==> src/rtl/uart_rx_control.sv <==
// Receive control for the UART RX path: synchronizes the raw line, detects
// the start bit, gates the bit timer for one packet, checks the stop bit and
// either strobes the data buffer or raises a sticky framing error.
//
// state     | meaning
// ----------+----------------------------------------------------------
// S_IDLE    | line idle, waiting for a synchronized falling edge
// S_CLEAR   | one cycle: clear stop-bit checker / shift register
// S_RECEIVE | timer enabled, waiting for packet_done
// S_CHECK   | timer stopped, stop bit evaluated
// S_LOAD    | one cycle: shift register holds a valid byte
// S_ERROR   | one cycle: stop bit was 0, framing error latched
module uart_rx_control #(
   parameter int SYNC_STAGES = 2
) (
   input  logic clk,
   input  logic rst,
   input  logic serial_in,
   input  logic packet_done,
   input  logic stop_bit,
   output logic enable_timer,
   output logic sbc_clear,
   output logic load_buffer,
   output logic framing_error,
   output logic rx_busy,
   output logic start_bit_detected
);

   typedef enum logic [2:0] {
      S_IDLE    = 3'd0,
      S_CLEAR   = 3'd1,
      S_RECEIVE = 3'd2,
      S_CHECK   = 3'd3,
      S_LOAD    = 3'd4,
      S_ERROR   = 3'd5
   } state_t;

   state_t                 r_state;
   logic [SYNC_STAGES-1:0] r_sync;
   logic                   r_prev;
   logic                   r_enable_timer;
   logic                   r_sbc_clear;
   logic                   r_load_buffer;
   logic                   r_framing_error;
   logic                   r_rx_busy;
   logic                   w_sync_out;
   logic                   w_start;

   assign w_sync_out = r_sync[SYNC_STAGES-1];
   assign w_start    = r_prev & ~w_sync_out;

   // Line synchronizer and edge history; reset to the idle (high) level so
   // a line held low through reset release is seen as a falling edge.
   always_ff @(posedge clk or posedge rst) begin
      if (rst) begin
         r_sync <= '1;
         r_prev <= 1'b1;
      end else begin
         r_sync <= {r_sync[SYNC_STAGES-2:0], serial_in};
         r_prev <= w_sync_out;
      end
   end

   // Packet sequencer; outputs are registered from the next state so they
   // match a Moore decode of the state register cycle for cycle.
   always_ff @(posedge clk or posedge rst) begin
      if (rst) begin
         r_state         <= S_IDLE;
         r_enable_timer  <= 1'b0;
         r_sbc_clear     <= 1'b0;
         r_load_buffer   <= 1'b0;
         r_framing_error <= 1'b0;
         r_rx_busy       <= 1'b0;
      end else begin
         r_enable_timer <= 1'b0;
         r_sbc_clear    <= 1'b0;
         r_load_buffer  <= 1'b0;
         case (r_state)
            S_IDLE: begin
               if (w_start) begin
                  r_state     <= S_CLEAR;
                  r_sbc_clear <= 1'b1;
                  r_rx_busy   <= 1'b1;
               end
            end
            S_CLEAR: begin
               r_state         <= S_RECEIVE;
               r_enable_timer  <= 1'b1;
               r_framing_error <= 1'b0;
            end
            S_RECEIVE: begin
               if (packet_done) begin
                  r_state <= S_CHECK;
               end else begin
                  r_enable_timer <= 1'b1;
               end
            end
            S_CHECK: begin
               if (stop_bit) begin
                  r_state       <= S_LOAD;
                  r_load_buffer <= 1'b1;
               end else begin
                  r_state         <= S_ERROR;
                  r_framing_error <= 1'b1;
               end
            end
            S_LOAD, S_ERROR: begin
               r_state   <= S_IDLE;
               r_rx_busy <= 1'b0;
            end
            default: begin
               r_state   <= S_IDLE;
               r_rx_busy <= 1'b0;
            end
         endcase
      end
   end

   assign enable_timer       = r_enable_timer;
   assign sbc_clear          = r_sbc_clear;
   assign load_buffer        = r_load_buffer;
   assign framing_error      = r_framing_error;
   assign rx_busy            = r_rx_busy;
   assign start_bit_detected = w_start;

endmodule

==> config.mk <==
export PLATFORM = asap7
export DESIGN_NAME = uart_rx_control
export DESIGN_NICKNAME = d
export VERILOG_FILES = /design/src/rtl/uart_rx_control.sv
export SDC_FILE = /design/constraint.sdc
export NUM_CORES = 1
export LEC_CHECK = 0
export ABC_AREA = 1
export ABC_CLOCK_PERIOD_IN_PS = 190
export CAP_MARGIN = 20
export CORE_AREA = 1.2 1.2 5.3 5.5
export CORNER = TC
export DETAILED_ROUTE_END_ITERATION = 8
export DIE_AREA = 0 0 6.5 6.7
export DONT_BUFFER_PORTS = 1
export PLACE_DENSITY_LB_ADDON = 0.12
export SYNTH_ARGS = -nofsm -noshare
export SYNTH_HDL_FRONTEND = slang
export SYNTH_SLANG_ARGS = --single-unit
export TNS_END_PERCENT = 1
==> constraint.sdc <==
# times in ps, capacitances in fF
create_clock -name clk -period 190 [get_ports clk]
set_input_delay 57 -clock clk [delete_from_list [all_inputs] [get_ports clk]]
set_output_delay 57 -clock clk [all_outputs]
set_load 5 [all_outputs]
==> results of run 1 <==
-- sequential cells by signal, indices dropped and copies added (netlist names) --
| signal | cells |
|---|---|
| load_buffer | 1 |
| enable_timer | 1 |
| sbc_clear | 1 |
| rx_busy | 1 |
| r_sync | 2 |
| r_prev | 1 |
| r_state | 3 |
| framing_error | 1 |
-- stage by stage --
step | TNS [ps] | utilization [%] | std cells | hold slack (ps)
2_1_floorplan | 0 | - | 61 | 46.6
3_3_place_gp | 0 | 54.4 | 90 | 46.7
3_5_place_dp | 0 | 54.4 | 90 | 46.7
4_1_cts | -18.7 | 56.4 | 94 | 0.381
5_1_grt | -35.4 | 56.8 | 95 | 11.3
6_report | -14.7 | 56.8 | 95 | 14.7
-- power by group --
group          internal [W]  total [W]  switching [W]
clock network     0.0000213  0.0000426      0.0000214
registers         0.0000877   0.000110      0.0000224
logic             0.0000504   0.000141      0.0000910
total              0.000159   0.000294       0.000135
-- layout by cell type, fill, tap and decap left out, types with 2 or more instances in the layout --
cell type | synthesis | routed
AND3x1 | 2 | 2
NAND2x2 | 2 | 2
NOR2x2 | 2 | 2
INVx3 | 2 | 2
INVx1 | 10 | 8
TIEHIx1 | 1 | 11
INVx2 | 3 | 5
NAND3x1 | 2 | 2
DFFASRHQNx1 | 11 | 11
NOR2x1 | 4 | 4
BUFx2 | 0 | 5
AOI21x1 | 4 | 4
-- per-layer routing --
metal  track usage (%)  routed length, um
M4                1.65                  9
M5                2.78                  7
M7                   0                  0
M2                6.52                 38
M6                   0                  0
M3                5.64                 38
-- how the worst max path moves through the flow --
stage | endpoint | slack, ps | depth (start not counted)
2_1_floorplan | enable_timer$_DFF_PP0_ | 21 | 4
3_3_place_gp | rx_busy$_DFFE_PP0P_ | 9 | 4
3_5_place_dp | rx_busy$_DFFE_PP0P_ | 7 | 4
4_1_cts | start_bit_detected | -13 | 2
5_1_grt | start_bit_detected | -19 | 2
6_report | start_bit_detected | -12 | 2
-- cells by family (layout without fill, tap and decap cells) --
kind of cell / after synthesis / after routing / share of synthesized area [%]
buf+inv: 17 / 21 / 13.4
simple gates: 16 / 16 / 23.9
flops: 11 / 11 / 53.4
compound gates: 6 / 6 / 8.77
other cells: 1 / 11 / 0.560
-- critical path, stage by stage, from the launching register on --
cell and delay, ps:
DFFASRHQNx1 65, INVx3 15, NOR2x2 24
-- final cells by class --
| type | instances | area (um2) |
|---|---|---|
| Clock buffer | 4 | 0.292 |
| Tap cell | 30 | 0.875 |
| Tie cell | 11 | 0.481 |
| Fill cell | 92 | 7.09 |
| Sequential cell | 11 | 4.17 |
| Multi-Input combinational cell | 22 | 2.55 |
| Timing Repair Buffer | 2 | 0.160 |
| Inverter | 15 | 0.787 |
-- repair_timing --
item	CTS	global route
setup buffers	0	0
endpoints found under the setup margin	3	3
hold endpoints to repair	0	1
hold buffers	0	1
resized for setup	2	0
==> results.cfg, run 1 <==
[yosys]
synthArstFlopShare_pct = 100
yosysMostFrequentCell = DFFASRHQNx1
syn_avg_cell_area_um2 = 0.153
synth-seq-cells = 11
synthTopCellsByArea = DFFASRHQNx1 (53%), AOI21x1 (6.0%), INVx1 (5.6%)
synth_cell_types = 18
synthFlopType = DFFASRHQNx1
syn_inst = 51
ys_seq_area_share_pct = 53.4
ys_warn_count = 1
synthTopCellsByCount = DFFASRHQNx1 (11), INVx1 (10), AOI21x1 (4), NOR2x1 (4), INVx2 (3)
synth_top_area_share_pct = 53.4
yosys.area.top_type = DFFASRHQNx1
synth_area_um2 = 7.82

[run_status]
violations = negative setup slack
status = finished, violations left

[min_path]
min_path_type = in2reg
min-delay-start = stop_bit
whs_path_depth = 1
holdPathEnd = load_buffer$_DFF_PP0_

[grt]
grt_overflow = 0
grt.total_usage_pct = 3.31
grt_first_pass_wirelength_um = 169
grt_max_degree = 12
grt_pass1_vias = 408

[finish]
drive_gt1_share_pct = 30.8
postLayoutCellArea_um2 = 9.32
area_delta_synth_final_pct = 19.2
final_nets = 71
diodes = 0

[timing]
min_period_over_period_pct = 106
timing.final.ws_setup_ps = -12.2
worst_pin_slew_ps = 98.6
setup_viol = 3
period_needed_ps = 202
slew_violations = 0
skew_ps = 2.58
clock.fmax_mhz = 4950
slew_headroom_pct = 69.2
rsz0062_at_grt = yes
hold_violations = 0

[clocking]
clk_pin_slew_worst_paths_ps = 20
cts_made_buffers = 3
cts.sink_count = 11
htreeDepth = 1
clock_path_buffers = 2
cts_tree = built
clockRootBuffer = BUFx2
insertion_delay_ps = 40

[power]
power_w = 0.000294
pwr_density_cell_mw_per_mm2 = 31600
ir_drop_v = 0.00778
power_leakage_nw = 4.79

[worst_setup_path]
crit_required_ps = 133
cp-startpoint = r_sync[1]$_DFF_PP1_
crit_type = reg2out
r2r_slack_ps = 8
crit_fanout = 4
end_kind = output pin
arrival_ps = 145
r2r_end = r_state[0]$_DFFE_PP0P_
reg2regPathDepth = 4
start_kind = flop
r2r-start = r_state[2]$_DFFE_PP0P_

[die]
die_w_um = 6.50
ios = 11
dieArea_um2 = 43.6
num_rows = 15
coreArea_um2 = 16.4
die_h_um = 6.70
start_util_pct = 47.6

[placement]
io_buffers = 0
place_area_um2 = 8.92
gp_congestion = 0.474
placement.setup.worst_slack_ps = 7.28
dp_hpwl_um = 79.1

[routing]
dr.first_iter.drc_count = 0
wirelength_um = 93
drtPass1Iterations = 1
via_per_inst = 4.35
num_vias = 413
ant_nets = 0
post_drt_wl_per_cell_um = 0.979
route.detailed.drc = 0

[flow_run]
drv_cap = 0
(Power assumes the default switching activity.)
==> inputs of run 2 (changes only) <==
ABC_AREA = unset   (was 1)
RECOVER_POWER = 50   (was unset)
==> results.cfg, run 2 <==
[run_status]
status = finished, violations left
violations = negative setup slack

[finish]
final_nets = 66
diodes = 0
area_delta_synth_final_pct = 27.7
final_cell_mix = DFFASRHQNx1 (11), TIEHIx1 (11), INVx2 (7)
largest_reg_flops = 3
top_regs = r_state (3), r_sync (2)
drive_gt1_share_pct = 38.3
postLayoutCellArea_um2 = 8.88
top_register = r_state
fillCellCount = 102

[timing]
setup_viol = 2
clock.fmax_mhz = 5050
hold_violations = 0
min_period_over_period_pct = 104
slew_headroom_pct = 74.0
slew_violations = 0
whs_ps = 6.68
timing.final.ws_setup_ps = -8.00
skew_ps = 2.41
worst_pin_slew_ps = 83.2
period_needed_ps = 198
rsz0062_at_grt = yes

[clocking]
cts.sink_count = 11
cts_made_buffers = 3
clockRootBuffer = BUFx2
insertion_delay_ps = 40
clk_pin_slew_worst_paths_ps = 20
htreeDepth = 1
cts_tree = built
clock_path_buffers = 2

[placement]
dp_hpwl_um = 90.1
place_area_um2 = 8.21
gp_congestion = 0.482
io_buffers = 0
placement.setup.worst_slack_ps = 18.2

[grt]
grt_first_pass_wirelength_um = 196
grt_overflow = 0
grt_pass1_vias = 428
grt_max_degree = 9
grt.total_usage_pct = 3.96

[yosys]
syn_avg_cell_area_um2 = 0.162
yosys.area.top_type = DFFASRHQNx1
synth_cell_types = 19
ys_seq_area_share_pct = 60.0
synth-seq-cells = 11
syn_inst = 43
synthTopCellsByArea = DFFASRHQNx1 (60%), INVx1 (5.7%), AOI21x1 (5.0%)
synthFlopType = DFFASRHQNx1
ys_warn_count = 1
synthTopCellsByCount = DFFASRHQNx1 (11), INVx1 (9), AOI21x1 (3)
synth_top_area_share_pct = 60.0
synth_area_um2 = 6.96
synthArstFlopShare_pct = 100
yosysMostFrequentCell = DFFASRHQNx1

[flow_run]
drv_cap = 0

[power]
pwr_density_cell_mw_per_mm2 = 29400
power_leakage_nw = 5.14
power_w = 0.000261
ir_drop_v = 0.00782

[worst_setup_path]
cp-startpoint = r_prev$_DFF_PP1_
reg2regPathDepth = 3
r2r_slack_ps = 14
crit_fanout = 2
start_kind = flop
critPathCapture = start_bit_detected
r2r_end = r_state[0]$_DFFE_PP0P_
crit_required_ps = 133
r2r-start = r_state[1]$_DFFE_PP0P_
crit_type = reg2out
arrival_ps = 141
end_kind = output pin

[routing]
num_vias = 415
drt-m2-wl_um = 38
wl_m4_um = 9
ant_nets = 0
dr.first_iter.drc_count = 0
route.detailed.drc = 0
post_drt_wl_per_cell_um = 1.31
wl_m3_um = 64
wirelength_um = 118
via_per_inst = 4.61
drtPass1Iterations = 1

[die]
coreArea_um2 = 16.4
num_rows = 15
die_h_um = 6.70
dieArea_um2 = 43.6
start_util_pct = 42.4
die_w_um = 6.50
ios = 11

[min_path]
min_path_type = in2async
-- run 2: worst min path at each step --
stage	startpoint	to	depth (start not counted)
floorplan	serial_in	r_sync[0]$_DFF_PP1_	0
global placement	serial_in	r_sync[0]$_DFF_PP1_	0
detailed placement	serial_in	r_sync[0]$_DFF_PP1_	0
CTS	rst	r_prev$_DFF_PP1_	1
global route	rst	r_prev$_DFF_PP1_	1
finish	rst	r_prev$_DFF_PP1_	1
-- run 2: layer usage --
layer	track usage, %	vias to the layer above	part of all wire [%]
M6	0	0	0
M5	2.26	0	4.2
M3	8.69	23	54
M7	0	-	0
M1	-	152	-
M2	6.33	233	32
M4	2.13	7	7.6
-- run 2: stage by stage --
stage	util, %	TNS (ps)	std cells
CTS	53.9	-11.0	90
global placement	50.0	0	83
detailed placement	50.0	0	83
global route	54.1	-23.0	90
finish	54.1	-9.85	90
floorplan	-	0	53
-- run 2: final cells by class --
cell class | instances | area, um2 | share of cell area (%)
Multi-Input combinational cell | 18 | 1.98 | 22.3
Tap cell | 30 | 0.875 | 9.85
Tie cell | 11 | 0.481 | 5.42
Clock buffer | 4 | 0.292 | 3.28
Sequential cell | 11 | 4.17 | 47.0
Inverter | 12 | 0.758 | 8.54
Timing Repair Buffer | 4 | 0.321 | 3.61
-- run 2: power breakdown --
part	internal [W]	leakage, nW	switching (W)
clock	0.0000213	0.273	0.0000219
combinational	0.0000398	3.03	0.0000613
sequential	0.0000884	1.84	0.0000288
-- run 2: worst max-delay path, cell delays in order (launching register included) --
cell and delay [ps]:
DFFASRHQNx1 63, INVx2 14, AND2x4 24
-- run 2: what timing repair did --
action                                  in CTS  in global routing
endpoints found under the hold margin        1                  0
hold buffers                                 1                  0
setup buffers                                2                  0
resized for setup                            3                  4
endpoints found under the setup margin       2                  6
-- run 2: cells by family (layout without fill, tap and decap cells) --
| group | after synthesis | in the layout | share of synthesized area (%) |
|---|---|---|---|
| buffers and inverters | 13 | 20 | 11.7 |
| other | 1 | 11 | 0.629 |
| AOI/OAI and AO/OA | 7 | 7 | 11.1 |
| DFF | 11 | 11 | 60.0 |
| and+or+nand+nor | 11 | 11 | 16.6 |
==> inputs of run 3 (changes only) <==
CTS_BUF_LIST = BUFx8_ASAP7_75t_R BUFx16f_ASAP7_75t_R   (was unset)
CTS_CLUSTER_SIZE = 10   (was unset)
SKIP_LAST_GASP = 1   (was unset)
==> results.cfg, run 3 (same netlist as run 2, synthesis figures left out) <==
[clocking]
clockRootBuffer = BUFx8
clock_path_buffers = 2
clk_pin_slew_worst_paths_ps = 11
cts_tree = built
cts.sink_count = 11
htreeDepth = 1
cts_made_buffers = 3
insertion_delay_ps = 42

[timing]
clock.fmax_mhz = 5100
period_needed_ps = 196
worst_pin_slew_ps = 82.5
hold_violations = 0
skew_ps = 1.06
min_period_over_period_pct = 103
setup_viol = 2
rsz0062_at_grt = yes
slew_violations = 0
slew_headroom_pct = 74.2
timing.final.ws_setup_ps = -5.95

[placement]
io_buffers = 0
placement.setup.worst_slack_ps = 18.2
gp_congestion = 0.482
dp_hpwl_um = 90.1
dp.cells = 83

[die]
coreArea_um2 = 16.4
dieArea_um2 = 43.6
die_h_um = 6.70
num_rows = 15
die_w_um = 6.50
ios = 11
start_util_pct = 42.4

[power]
pwr_density_cell_mw_per_mm2 = 31900
ir_drop_v = 0.00782
combPwrFrac_pct = 33.9
seqPwrFrac_pct = 39.4
p_int_w = 0.000183
power_leakage_nw = 5.57
p_sw_w = 0.000110
power_w = 0.000293
swShare_pct = 37.6
power_frac_clock_pct = 26.7

[min_path]
min_path_type = in2async

[grt]
grt_overflow = 0
grt_pass1_vias = 425
grt.total_usage_pct = 4.03
grt_first_pass_wirelength_um = 191
grt_max_degree = 9

[routing]
dr.first_iter.drc_count = 0
wirelength_um = 114
route.detailed.drc = 0
ant_nets = 0
drtPass1Iterations = 1
num_vias = 416
post_drt_wl_per_cell_um = 1.25
via_per_inst = 4.57

[finish]
diodes = 0
top_register = r_state
area_delta_synth_final_pct = 32.1
stdcell_count = 91
final_cell_mix = DFFASRHQNx1 (11), TIEHIx1 (11), INVx1 (8)
fin_util_pct = 56.0
final_nets = 67
largest_reg_flops = 3
drive_gt1_share_pct = 31.1
top_regs = r_state (3), r_sync (2)

[worst_setup_path]
end_kind = output pin
crit_type = reg2out
arrival_ps = 139
cp-startpoint = r_prev$_DFF_PP1_
crit_fanout = 2
start_kind = flop
crit_required_ps = 133
r2r-start = r_prev$_DFF_PP1_

[run_status]
violations = negative setup slack
status = finished, violations left

[flow_run]
drv_cap = 0
-- run 3: changes by cell type in the layout (fill, tap and decap cells not counted) --
cell	before	now
BUFx2	6	2
BUFx3	2	3
BUFx8	0	3
INVx1	3	8
INVx2	7	3
-- run 3: final timing paths --
kind | to | slack [ps] | cells past startpoint
worst max-delay path | start_bit_detected | -6 | 2
worst min-delay path | r_sync[1]$_DFF_PP1_ | 6 | 1
worst max register to register | rx_busy$_DFFE_PP0P_ | 15 | 5
worst min register to register | r_sync[1]$_DFF_PP1_ | 47 | 1
max in group asynchronous | r_state[2]$_DFFE_PP0P_ | 134 | 2
min in group clk | r_sync[0]$_DFF_PP1_ | 17 | 1
-- run 3: final cells by class --
type | count | area (um2)
tie cells | 11 | 0.481
clock buffers | 3 | 0.525
well taps | 30 | 0.875
repair buffers | 5 | 0.408
flip-flops and latches | 11 | 4.17
clock inverters | 1 | 0.0437
inverters | 12 | 0.700
multi-input cells | 18 | 1.98
fillers | 95 | 7.22
-- run 3: metal layers --
layer | global-route usage (%) | vias to the layer above | routed length, um | share of wire (%)
M5 | 4.12 | 0 | 10 | 8.8
M7 | 0 | - | 0 | 0
M3 | 7.32 | 20 | 55 | 48
M1 | - | 154 | - | -
M2 | 6.42 | 234 | 37 | 32
M6 | 0 | 0 | 0 | 0
M4 | 2.42 | 8 | 10 | 8.8
-- run 3: metrics by stage --
stage               hold WS (ps)  instance area [um2]  TNS, ps
floorplan                   46.6                 7.39        0
CTS                        0.351                 9.04    -9.24
global placement            46.7                 8.21        0
finish                      6.45                 9.19    -7.55
detailed placement          46.7                 8.21        0
global route                7.27                 9.19    -18.1
-- run 3: what timing repair did --
item / CTS / global route
hold buffers: 0 / 1
endpoints found under the setup margin: 2 / 4
setup buffers: 2 / 1
resized for setup: 3 / 0
endpoints found under the hold margin: 0 / 1
-- run 3: power groups by stage --
stage                     registers (W)  logic [W]  clock network (W)
after floorplan                0.000106   0.000105                  0
after global placement         0.000115  0.0000960                  0
after detailed placement       0.000116  0.0000980                  0
after CTS                      0.000116  0.0000997          0.0000797
after global routing           0.000117   0.000105          0.0000824
final                          0.000116  0.0000993          0.0000783
-- run 3: worst max-delay path: stages (launching register included) --
cell	delay, ps
DFFASRHQNx1	59
INVx2	13
AND2x4	24
